### src/rtl/state_machine_decryptor.sv
`default_nettype none
// ============================================================================
//  Module   : state_machine_decryptor
//  Purpose  : Control FSM for the AES-128 decryptor. Latches a ciphertext,
//             then sequences the external inverse-round units (AddRoundKey,
//             InvShiftRows, InvSubBytes, InvMixColumns) over the shared
//             Text/ModifiedText bus, steps the round-key selector and
//             presents the plaintext with a ready flag.
//  Ports    : Clk, Rst (async, active-high)
//             En            start request, sampled in IDLE; held in DONE
//             CT            ciphertext, latched in LOAD
//             SelKey        round-key index (NR down to 0)
//             Ry / PT       plaintext valid / plaintext
//             AddEn..MixEn  unit enables (one-hot in op states)
//             AddRy..MixRy  unit done flags
//             Text          current state word (internal data register)
//             ModifiedText  result returned by the active unit
//  Options  : READY_EDGE_EN - when defined, a unit completes only on a
//             rising edge of its ready flag; otherwise readies are levels.
//  Revision : 1.0 - initial release
// ============================================================================
module state_machine_decryptor #(
    parameter int NR = 10,
    parameter int DW = 128
) (
    input  logic          Clk,
    input  logic          Rst,
    input  logic          En,
    input  logic [DW-1:0] CT,
    output logic [3:0]    SelKey,
    output logic          Ry,
    output logic [DW-1:0] PT,
    output logic          AddEn,
    output logic          SubEn,
    output logic          ShiftEn,
    output logic          MixEn,
    input  logic          AddRy,
    input  logic          SubRy,
    input  logic          ShiftRy,
    input  logic          MixRy,
    output logic [DW-1:0] Text,
    input  logic [DW-1:0] ModifiedText
);

    localparam logic [3:0] c_IDLE     = 4'd0;
    localparam logic [3:0] c_LOAD     = 4'd1;
    localparam logic [3:0] c_ADD_INIT = 4'd2;
    localparam logic [3:0] c_SHIFT    = 4'd3;
    localparam logic [3:0] c_SUB      = 4'd4;
    localparam logic [3:0] c_ADD      = 4'd5;   // round-key add; the last one (round 0) is the final add
    localparam logic [3:0] c_MIX      = 4'd6;
    localparam logic [3:0] c_DONE     = 4'd7;

    localparam logic [3:0] c_ROUNDS = 4'(NR);

    logic [3:0]    r_state;
    logic [3:0]    w_nextState;
    logic [DW-1:0] r_data;
    logic [DW-1:0] r_pt;
    logic [3:0]    r_round;

    logic w_addFire;
    logic w_subFire;
    logic w_shiftFire;
    logic w_mixFire;
    logic w_capture;
    logic w_decRound;
    logic w_finish;

`ifdef READY_EDGE_EN
    // Previous-cycle copies of the readies: a completion needs a fresh
    // 0->1 transition, so a flag left high by an earlier op is not reused.
    logic r_addRyQ;
    logic r_subRyQ;
    logic r_shiftRyQ;
    logic r_mixRyQ;

    always_ff @(posedge Clk or posedge Rst) begin
        if (Rst) begin
            r_addRyQ   <= 1'b0;
            r_subRyQ   <= 1'b0;
            r_shiftRyQ <= 1'b0;
            r_mixRyQ   <= 1'b0;
        end else begin
            r_addRyQ   <= AddRy;
            r_subRyQ   <= SubRy;
            r_shiftRyQ <= ShiftRy;
            r_mixRyQ   <= MixRy;
        end
    end

    assign w_addFire   = AddRy   & ~r_addRyQ;
    assign w_subFire   = SubRy   & ~r_subRyQ;
    assign w_shiftFire = ShiftRy & ~r_shiftRyQ;
    assign w_mixFire   = MixRy   & ~r_mixRyQ;
`else
    assign w_addFire   = AddRy;
    assign w_subFire   = SubRy;
    assign w_shiftFire = ShiftRy;
    assign w_mixFire   = MixRy;
`endif

    // Next-state logic. Each op state only listens to its own unit's ready,
    // which makes stray readies from other units harmless.
    always_comb begin
        w_nextState = r_state;
        w_capture   = 1'b0;
        w_decRound  = 1'b0;
        w_finish    = 1'b0;
        case (r_state)
            c_IDLE: begin
                if (En) w_nextState = c_LOAD;
            end
            c_LOAD: begin
                w_nextState = c_ADD_INIT;
            end
            c_ADD_INIT: begin
                if (w_addFire) begin
                    w_capture   = 1'b1;
                    w_decRound  = 1'b1;
                    w_nextState = c_SHIFT;
                end
            end
            c_SHIFT: begin
                if (w_shiftFire) begin
                    w_capture   = 1'b1;
                    w_nextState = c_SUB;
                end
            end
            c_SUB: begin
                if (w_subFire) begin
                    w_capture   = 1'b1;
                    w_nextState = c_ADD;
                end
            end
            c_ADD: begin
                if (w_addFire) begin
                    w_capture = 1'b1;
                    // Round 0 is the final round: no InvMixColumns follows.
                    if (r_round != 4'd0) begin
                        w_nextState = c_MIX;
                    end else begin
                        w_finish    = 1'b1;
                        w_nextState = c_DONE;
                    end
                end
            end
            c_MIX: begin
                if (w_mixFire) begin
                    w_capture   = 1'b1;
                    w_decRound  = 1'b1;
                    w_nextState = c_SHIFT;
                end
            end
            c_DONE: begin
                if (!En) w_nextState = c_IDLE;
            end
            default: begin
                w_nextState = c_IDLE;
            end
        endcase
    end

    always_ff @(posedge Clk or posedge Rst) begin
        if (Rst) begin
            r_state <= c_IDLE;
            r_data  <= '0;
            r_round <= c_ROUNDS;
            r_pt    <= '0;
        end else begin
            r_state <= w_nextState;
            if (r_state == c_LOAD) begin
                r_data  <= CT;
                r_round <= c_ROUNDS;
                r_pt    <= '0;
            end else begin
                if (w_capture)  r_data  <= ModifiedText;
                if (w_decRound) r_round <= r_round - 4'd1;
                // Plaintext is taken straight from the bus so it is valid
                // in the same cycle Ry rises.
                if (w_finish)   r_pt    <= ModifiedText;
            end
        end
    end

    assign AddEn   = (r_state == c_ADD_INIT) || (r_state == c_ADD);
    assign ShiftEn = (r_state == c_SHIFT);
    assign SubEn   = (r_state == c_SUB);
    assign MixEn   = (r_state == c_MIX);
    assign Ry      = (r_state == c_DONE);
    assign SelKey  = r_round;
    assign Text    = r_data;
    assign PT      = r_pt;

endmodule
`default_nettype wire

### config.mk
export PLATFORM = ihp-sg13g2
export DESIGN_NAME = state_machine_decryptor
export DESIGN_NICKNAME = d
export VERILOG_FILES = /design/src/rtl/state_machine_decryptor.sv
export SDC_FILE = /design/constraint.sdc
export NUM_CORES = 1
export LEC_CHECK = 0
export ABC_AREA = 0
export BUFFER_PORTS_ARGS = -buffer_cell sg13g2_buf_2
export CORE_MARGIN = 20
export CORE_UTILIZATION = 30
export CTS_CLUSTER_SIZE = 4
export DETAILED_ROUTE_END_ITERATION = 7
export PLACE_DENSITY = 0.51
export RECOVER_POWER = 50
export SYNTH_ARGS = -nofsm -noshare
export SYNTH_HDL_FRONTEND = slang
export SYNTH_SLANG_ARGS = --single-unit
### constraint.sdc
create_clock -name Clk -period 14.5 [get_ports Clk]
set_input_delay 2.9 -clock Clk [delete_from_list [all_inputs] [get_ports Clk]]
set_output_delay 2.9 -clock Clk [all_outputs]
set_load 0.01 [all_outputs]
* Yosys cells after proc, flatten, opt, wreduce, memory -nomap -nowiden
Index checks and enable logic that the tools add are counted.
Cells by class: reduce and logical (&&, ||, !) cells 8, $add $sub $neg 1, muxes and demuxes 24, equal/unequal tests 14
Operators by type and width (count):
- 128-bit two-way mux | 4
- 4-bit two-way mux | 9
- 4-bit case mux with 8 select lines | 1
- 4-bit by 3-bit equality test with 1-bit output (second input constant) | 4
- 4-bit by 2-bit equality test with 1-bit output (second input constant) | 2
- 1-bit two-way mux | 8
- 2-bit != test (second input constant) | 4
- 7-bit AND reduction | 1
- 2-bit by 1-bit != test with 1-bit output (second input constant) | 3
- 2-bit nonzero test | 3
- 4-bit by 1-bit equality test with 1-bit output (second input constant) | 1
- 4-bit zero test | 1
- 1-bit case mux with 4 select lines | 1
- 4-bit nonzero test | 1
- 4-bit by 1-bit subtractor with 4-bit output (second input constant) | 1
- 1-bit case mux with 2 select lines | 1
- 2-bit OR reduction | 1
- 1-bit logical OR | 1
Word-level totals: bits of input ports 263, register bits after elaboration 264, output and inout bits 265

* Logic depth before layout (Yosys ltp)
Gate-level depths: netlist of run 1.
depth after elaboration 6, depth in mapped cells 8, depth with buffers taken out 4

* Least setup slack after synthesis of run 1
Ideal clock, no wire load.
path type input to register, start input AddRy, end register r_data[100], in the netlist Text[100], setup time 0.118 ns, required time 14.382 ns, slack 10.693 ns, stages 7, arrival 3.690 ns, cells stage by stage buf_2 -> mux2_2 -> a221oi_1 -> a21oi_2 -> buf_16 -> buf_16 -> mux2_1
On the way: longest elaborated chain between the ends 3
RTL lines:
- start: declaration | RTL line 37 | input logic AddRy,
- 1-bit two-way mux | RTL line 118, 137
- 1-bit case mux with 4 select lines | RTL line 110 | case (r_state)
- 2-bit nonzero test (no source line)
- end signal: assignment | RTL line 177 | if (w_capture) r_data <= ModifiedText;
- end: declaration | RTL line 58 | logic [DW-1:0] r_data;
No other way between the ends. A chain may end at the register's enable or synchronous reset.

* Final worst setup path of run 1
start input AddRy, end register r_data[30], in the netlist Text[30]
The elaborated chain is that of the path after synthesis.

==> flow_metrics.env, run 1 <==
export IMPL_pwr_share_clk_pct=38.5
export IMPL_start_util_pct=30.8
export IMPL_yosysWarnings=1
export IMPL_drv_cap=0
export IMPL_path_max_fanout=8
export IMPL_insertion_delay_ns=0.31
export IMPL_syn_num_nets=1331
export IMPL_row_count=72
export IMPL_fin_nets=2032
export IMPL_hpwlAfterDp_um=57700
export IMPL_path_clk_slew_ns=0.02
export IMPL_slew_headroom_pct=79.0
export IMPL_first_pass_iters=4
export IMPL_first_global_vias=11900
export IMPL_wl_um=69200
export IMPL_viasPerCell=6.07
export IMPL_outcome="finished with violations"
export IMPL_first_iter_violations=518
export IMPL_p_leak_uw=2.98
export IMPL_hp_class="reg -> reg"
export IMPL_cts_tree="done"
export IMPL_pwr_share_comb_pct=21.7
export IMPL_rsz0062_at_grt="no"
export IMPL_sequentialPowerShare_pct=39.8
export IMPL_required_ns=14.69
export IMPL_final_cell_mix="457 x buf_1, 265 x buf_2, 263 x dfrbpq_1"
export IMPL_setup_viol=0
export IMPL_final_common_cell="buf_1"
export IMPL_multi_input_area_um2=8690
export IMPL_drive_gt1_share_pct=20.7
export IMPL_cts_resized=0
export IMPL_switching_share_pct=22.2
export IMPL_p_per_area_nw_per_um2=106
export IMPL_core_area_um2=75600
export IMPL_diodes=0
export IMPL_cts_made_buffers=83
export IMPL_grt_pass1_wl_um=99000
export IMPL_slew_violations=0
export IMPL_period_share_pct=33.0
export IMPL_ctsHtreeMaxLevel=4
export IMPL_fmax_mhz=209
export IMPL_netlist_instances=1068
export IMPL_fin_setup_tns_ns=0
export IMPL_avgSynthCellArea_um2=21.8
export IMPL_ys_seq_area_share_pct=55.4
export IMPL_worst_slack_ns=9.71
export IMPL_root_buffer="buf_16"
export IMPL_postPlaceCellArea_um2=27800
export IMPL_drv_fanout=1
export IMPL_hold_depth=2
export IMPL_worstMarginPinSlew_ns=0.526
export IMPL_final_antenna_net_count=0
export IMPL_num_vias=10800
export IMPL_worstPathArrival_ns=4.98
export IMPL_n_tap_cell=0
export IMPL_clk_path_buf_depth=3
export IMPL_synth_ff_type="dfrbpq_1"
export IMPL_cp_end_kind="register"
export IMPL_grt_max_degree=17
export IMPL_dpl_worst_slack_ns=9.48
export IMPL_io_pins=528
export IMPL_die_w_um=319
export IMPL_netlist_area_um2=23300
export IMPL_track_usage_pct=8.69
export IMPL_rr_worst_depth=10
export IMPL_drc=0
export IMPL_postCtsSetupBuffers=0
export IMPL_final_util_pct=42.0
export IMPL_finalHoldViolCount=0
export IMPL_p_int_uw=2620
export IMPL_overflow=0
export IMPL_fp_dieH_um=319
export IMPL_ir_drop_mv=2.62
export IMPL_register_area_um2=12900
export IMPL_clkSinkCount=263
export IMPL_cp_start_kind="primary input"
export IMPL_final_cell_area_um2=31700
export IMPL_ys_ff_latch=263
export IMPL_n_fill_cell=4626
export IMPL_postCtsHoldBufs=0
export IMPL_fin_worst_skew_ns=0.00613
export IMPL_place_congestion=0.599
export IMPL_io_buffers=527
export IMPL_antenna_found_initial=0
export IMPL_finalCriticalPeriod_ns=4.79
export IMPL_area_delta_synth_final_pct=36.4
export IMPL_crit_type="in -> reg"
export IMPL_wl_per_cell_um=38.8
export IMPL_violations="max-fanout violations"
export IMPL_die_area_um2=101000
export IMPL_p_sw_uw=748
export IMPL_ys_types=34
[layer usage]
layer / track usage [%] / vias to the layer above / routed length [um]
Metal5: 0 / - / 0
Metal2: 22.1 / 5188 / 38500
Metal1: - / 5501 / -
Metal3: 13.5 / 136 / 29500
Metal4: 0.0873 / 0 / 1190
[critical path, stage by stage]
cell and delay [ns]:
buf_1 0.10, mux2_2 0.15, a221oi_1 0.07, a21oi_1 0.43, buf_1 0.35, buf_1 0.25, buf_1 0.26, buf_1 0.27
mux2_1 0.21
[final timing paths]
path                       slack, ns        to       start
setup / recovery                9.71  Text[30]       AddRy
hold / removal                  0.30    PT[54]      PT[54]
setup reg to reg               11.84  Text[30]  r_state[2]
hold reg to reg                 0.30    PT[54]      PT[54]
max in group asynchronous       9.82    PT[89]         Rst
min in group asynchronous       2.90  Text[53]         Rst
[power by group through the flow]
stage	clock, uW	sequential, uW	combinational (uW)
floorplan	0	1390	572
global placement	0	1350	780
detailed placement	0	1350	781
CTS	1300	1350	783
global route	1340	1360	795
finish	1300	1340	734
[Yosys cell counts, types with 2 or more instances]
library cell / n / share of area (%)
dfrbpq_1: 263 / 55
mux2_1: 256 / 20
a21oi_1: 132 / 5.1
o21ai_1: 131 / 5.1
nand3_1: 129 / 5.0
buf_2: 34 / 1.3
buf_1: 31 / 0.97
buf_4: 16 / 1.0
buf_16: 14 / 2.7
buf_8: 11 / 1.1
inv_1: 7 / 0.16
nor2_1: 6 / 0.19
nor2b_1: 6 / 0.23
nand2_1: 4 / 0.12
nand4_1: 4 / 0.19
a21o_1: 3 / 0.16
nand2b_2: 3 / 0.19
nand2b_1: 2 / 0.078
[sequential cells by signal (all words and copies together) (netlist names)]
signal   cells
PT         128
SelKey       4
Text       128
r_state      3
[cells by family after synthesis]
logic type | count (synthesis) | synth area share (%)
flip-flops | 263 | 55.4
multiplexers | 257 | 20.0
AND/OR/NAND/NOR | 164 | 6.59
XOR/XNOR | 2 | 0.125
AO/OA/AOI/OAI | 269 | 10.6
buffers and inverters | 113 | 7.30
[layout make-up]
| class | count | share of cell area [%] |
|---|---|---|
| repair buffers | 722 | 18.0 |
| clock inverters | 1 | 0.0172 |
| flip-flops and latches | 263 | 40.6 |
| multi-input cells | 692 | 27.4 |
| inverters | 7 | 0.120 |
| clock buffers | 97 | 13.9 |
[per-stage QoR]
| step | power, uW | cells | hold slack, ns |
|---|---|---|---|
| 2_1_floorplan | 1960 | 1068 | 0.306 |
| 3_3_place_gp | 2130 | 1684 | 0.295 |
| 3_5_place_dp | 2130 | 1684 | 0.297 |
| 4_1_cts | 3430 | 1782 | 0.306 |
| 5_1_grt | 3490 | 1782 | 0.308 |
| 6_report | 3370 | 1782 | 0.303 |
No activity file was read; power rests on OpenSTA's default activity.
==> run 2, diff against run 1 <==
Settings changed: PLACE_DENSITY 0.51 to 0.53.
Clock period 14.5 ns to 4 ns, I/O delays scaled along.
==> run 2 against run 1 <==
Compared with the run above: the flow still finishes with violations (max-fanout violations); worst hold slack worse by 0.0022 ns; global-route usage is 0.075 points lower; sequential power grew to 3.6 times the previous value; critical path depth is 1 lower; sequential share of layout area is 0.053 points lower; final cell count is 0.11% higher; critical path type is now reg -> reg; largest power group unchanged.
==> flow_metrics.env, run 2 (same netlist as run 1, synthesis figures left out) <==
export IMPL_outcome="finished with violations"
export IMPL_violations="max-fanout violations"
export IMPL_pwr_share_comb_pct=21.6
export IMPL_die_w_um=319
export IMPL_slew_violations=0
export IMPL_place_congestion=0.609
export IMPL_first_pass_iters=4
export IMPL_first_global_vias=12000
export IMPL_finalCriticalPeriod_ns=2.37
export IMPL_required_ns=4.19
export IMPL_root_buffer="buf_16"
export IMPL_drc=0
export IMPL_io_pins=528
export IMPL_ir_drop_mv=5.75
export IMPL_fin_worst_skew_ns=0.0135
export IMPL_finalHoldViolCount=0
export IMPL_wl_um=68900
export IMPL_n_tap_cell=0
export IMPL_postCtsSetupBuffers=0
export IMPL_wl_metal2_um=36600
export IMPL_ctsHtreeMaxLevel=4
export IMPL_path_max_fanout=8
export IMPL_cp_start_kind="register"
export IMPL_finalPower_uw=12200
export IMPL_p_leak_uw=2.99
export IMPL_dr_wl_metal3_um=31600
export IMPL_start_util_pct=30.8
export IMPL_die_area_um2=101000
export IMPL_diodes=0
export IMPL_clk_path_buf_depth=3
export IMPL_fin_nets=2034
export IMPL_drv_fanout=1
export IMPL_p_int_uw=9510
export IMPL_crit_type="reg -> reg"
export IMPL_wl_per_cell_um=38.6
export IMPL_overflow=0
export IMPL_hpwlAfterDp_um=56600
export IMPL_viasPerCell=6.13
export IMPL_fp_dieH_um=319
export IMPL_row_count=72
export IMPL_cts_tree="done"
export IMPL_cp_end_kind="register"
export IMPL_fmax_mhz=422
export IMPL_insertion_delay_ns=0.33
export IMPL_num_vias=10900
export IMPL_setup_viol=0
export IMPL_path_clk_slew_ns=0.02
export IMPL_postCtsHoldBufs=0
export IMPL_drv_cap=0
export IMPL_worstMarginPinSlew_ns=0.825
export IMPL_sequentialPowerShare_pct=39.8
export IMPL_final_common_cell="buf_1"
export IMPL_first_iter_violations=454
export IMPL_slew_headroom_pct=67.1
export IMPL_grt_max_degree=17
export IMPL_grt_pass1_wl_um=98400
export IMPL_hp_class="reg -> reg"
export IMPL_fin_setup_tns_ns=0
export IMPL_period_share_pct=59.2
export IMPL_pwr_share_clk_pct=38.6
export IMPL_cts_resized=0
export IMPL_area_delta_synth_final_pct=36.5
export IMPL_p_sw_uw=2690
export IMPL_wl_metal4_um=600
export IMPL_worstPathArrival_ns=2.56
export IMPL_switching_share_pct=22.0
export IMPL_antenna_found_initial=0
export IMPL_cts_made_buffers=83
export IMPL_rsz0062_at_grt="no"
export IMPL_drive_gt1_share_pct=21.5
export IMPL_final_antenna_net_count=0
export IMPL_track_usage_pct=8.62
export IMPL_final_cell_mix="443 x buf_1, 281 x buf_2, 263 x dfrbpq_1"
export IMPL_clkSinkCount=263
export IMPL_core_area_um2=75600
export IMPL_p_per_area_nw_per_um2=384
export IMPL_io_buffers=527
run 2: final timing paths:
| check | start | endpoint | slack (ns) | cells past startpoint |
|---|---|---|---|---|
| setup / recovery | r_state[0] | Text[4] | 1.63 | 8 |
| hold / removal | PT[103] | PT[103] | 0.30 | 2 |
| setup reg to reg | r_state[0] | Text[4] | 1.63 | 8 |
| hold reg to reg | PT[103] | PT[103] | 0.30 | 2 |
| max in group asynchronous | Rst | Text[96] | 2.13 | 6 |
| min in group asynchronous | Rst | Text[15] | 0.87 | 2 |
run 2: critical path, stage by stage, from the launching register on:
cell and delay (ns):
dfrbpq_1 0.25, inv_1 0.09, nor3_1 0.66, buf_2 0.31
buf_1 0.18, buf_1 0.20, buf_1 0.24, mux2_1 0.21
mux2_1 0.11
run 2: layout make-up:
cell class | instances | area [um2]
timing repair buffer | 724 | 5760
inverter | 7 | 38.1
fill | 4596 | 43900
multi-input combinational | 692 | 8690
clock inverter | 1 | 5.44
sequential | 263 | 12900
clock buffer | 97 | 4400
run 2: through the flow:
step	setup WS (ns)	std cells	hold slack, ns	instance area, um2	utilization [%]
floorplan	0.745	1068	0.306	23300	-
global placement	1.61	1686	0.297	27800	36.8
detailed placement	1.59	1686	0.298	27800	36.8
CTS	1.86	1784	0.306	32200	42.6
global route	1.28	1784	0.317	31800	42.0
finish	1.63	1784	0.301	31800	42.0
run 2: power by group through the flow:
| stage | combinational [uW] | sequential, uW | clock (uW) |
|---|---|---|---|
| after floorplan | 2070 | 4990 | 0 |
| after global placement | 2800 | 4890 | 0 |
| after global routing | 2870 | 4920 | 4860 |
| after CTS | 2820 | 4880 | 4730 |
| after detailed placement | 2820 | 4880 | 0 |
| final | 2640 | 4860 | 4710 |
run 2: metal layers:
metal   vias to the layer above  track usage, %  share of wire [%]
Metal1                     5512               -                  -
Metal4                        2               0               0.87
Metal5                        -               0             0.0058
Metal2                     5325            20.8                 53
Metal3                       98            14.3                 46
==> run 3, diff against run 2 <==
Clock period 4 ns to 2.1 ns, I/O delays scaled along.
==> run 3 against run 2 <==
Compared with the run above: clock skew is 0.0089 ns lower; wire length about the same; critical path depth is 1 lower; critical path type unchanged; flip-flop and latch count unchanged; worst hold slack lost 0.013 ns; largest power group unchanged; global-route usage grew 0.055 points; first-iteration DRC count grew 15%; final area rose by 2.2%; the flow still finishes with violations (max-fanout violations).
==> flow_metrics.env, run 3 (same netlist as run 1, synthesis figures left out) <==
export IMPL_outcome="finished with violations"
export IMPL_violations="max-fanout violations"
export IMPL_first_pass_iters=4
export IMPL_wl_um=68900
export IMPL_hold_slack_ns=0.288
export IMPL_first_global_vias=12100
export IMPL_finalHoldViolCount=0
export IMPL_ctsHtreeMaxLevel=4
export IMPL_cp_start_kind="register"
export IMPL_row_count=72
export IMPL_cp_end_kind="register"
export IMPL_fin_worst_skew_ns=0.00459
export IMPL_postCtsSetupBuffers=0
export IMPL_n_tap_cell=0
export IMPL_dpl_worst_slack_ns=0.0493
export IMPL_finalCriticalPeriod_ns=1.87
export IMPL_worst_slack_ns=0.228
export IMPL_io_buffers=527
export IMPL_pwr_share_clk_pct=38.2
export IMPL_required_ns=2.30
export IMPL_cts_tree="done"
export IMPL_grt_pass1_wl_um=98900
export IMPL_fp_dieH_um=319
export IMPL_slew_violations=0
export IMPL_rsz0062_at_grt="no"
export IMPL_root_buffer="buf_16"
export IMPL_setup_viol=0
export IMPL_insertion_delay_ns=0.32
export IMPL_path_clk_slew_ns=0.02
export IMPL_hp_class="in -> reg"
export IMPL_area_delta_synth_final_pct=39.6
export IMPL_drc=0
export IMPL_antenna_found_initial=0
export IMPL_path_max_fanout=8
export IMPL_hpwlAfterDp_um=56900
export IMPL_postCtsHoldBufs=0
export IMPL_drv_cap=0
export IMPL_final_antenna_net_count=0
export IMPL_period_share_pct=89.2
export IMPL_start_util_pct=30.8
export IMPL_fmax_mhz=534
export IMPL_diodes=0
export IMPL_slew_headroom_pct=79.4
export IMPL_num_vias=11000
export IMPL_core_area_um2=75600
export IMPL_p_sw_uw=5110
export IMPL_drive_gt1_share_pct=30.1
export IMPL_fin_setup_tns_ns=0
export IMPL_finalPower_uw=23500
export IMPL_worstMarginPinSlew_ns=0.516
export IMPL_wl_per_cell_um=37.8
export IMPL_overflow=0
export IMPL_fin_nets=2070
export IMPL_clkSinkCount=263
export IMPL_die_area_um2=101000
export IMPL_worstPathArrival_ns=2.07
export IMPL_switching_share_pct=21.8
export IMPL_drv_fanout=1
export IMPL_cts_resized=0
export IMPL_pwr_share_comb_pct=22.3
export IMPL_final_common_cell="buf_2"
export IMPL_first_iter_violations=523
export IMPL_io_pins=528
export IMPL_ir_drop_mv=12.7
export IMPL_grt_max_degree=17
export IMPL_track_usage_pct=8.67
export IMPL_cts_made_buffers=83
export IMPL_viasPerCell=6.04
export IMPL_die_w_um=319
export IMPL_p_leak_uw=2.96
export IMPL_p_per_area_nw_per_um2=722
export IMPL_final_cell_mix="428 x buf_2, 316 x buf_1, 263 x dfrbpq_1"
export IMPL_p_int_uw=18300
export IMPL_place_congestion=0.611
export IMPL_crit_type="reg -> reg"
export IMPL_clk_path_buf_depth=3
export IMPL_sequentialPowerShare_pct=39.5
[run 3: per-layer routing]
metal,vias to the layer above,wire length [um],global-route usage [%]
Metal5,-,0,0
Metal4,0,912,0.0333
Metal3,133,31200,14.2
Metal2,5263,36700,21.2
Metal1,5602,-,-
[run 3: worst max-delay path, stage by stage (launching register included)]
cell and delay (ns):
dfrbpq_1 0.23, buf_1 0.14, nor2b_1 0.12, a21o_1 0.12, a21oi_2 0.41, buf_4 0.27, buf_1 0.24, mux2_1 0.21
[run 3: area by class of cell]
| type | instances | area (um2) |
|---|---|---|
| clock inverter | 1 | 5.44 |
| sequential | 263 | 12900 |
| fill | 4520 | 43200 |
| timing repair buffer | 760 | 6470 |
| clock buffer | 97 | 4400 |
| inverter | 7 | 38.1 |
| multi-input combinational | 692 | 8690 |
[run 3: worst paths after layout]
check | slack, ns | cells past startpoint | startpoint | to
max | 0.23 | 7 | r_state[2] | Text[53]
min | 0.29 | 3 | ModifiedText[21] | PT[21]
max reg2reg | 0.23 | 7 | r_state[2] | Text[53]
min reg2reg | 0.30 | 2 | PT[56] | PT[56]
max in group asynchronous | 0.82 | 6 | Rst | PT[104]
min in group asynchronous | 0.73 | 4 | Rst | PT[37]
[run 3: metrics by stage]
stage | area, um2 | utilization (%) | instances
after CTS | 32800 | 43.3 | 1820
final | 32500 | 42.9 | 1820
after global routing | 32500 | 42.9 | 1820
after detailed placement | 28400 | 37.5 | 1722
after floorplan | 23300 | - | 1068
after global placement | 28400 | 37.5 | 1721
[run 3: power by group through the flow]
stage	registers, uW	logic [uW]	clock network (uW)
6_report	9260	5230	8950
5_1_grt	9390	5680	9250
4_1_cts	9300	5480	8990
3_5_place_dp	9310	5490	0
3_3_place_gp	9320	5460	0
2_1_floorplan	9470	3950	0
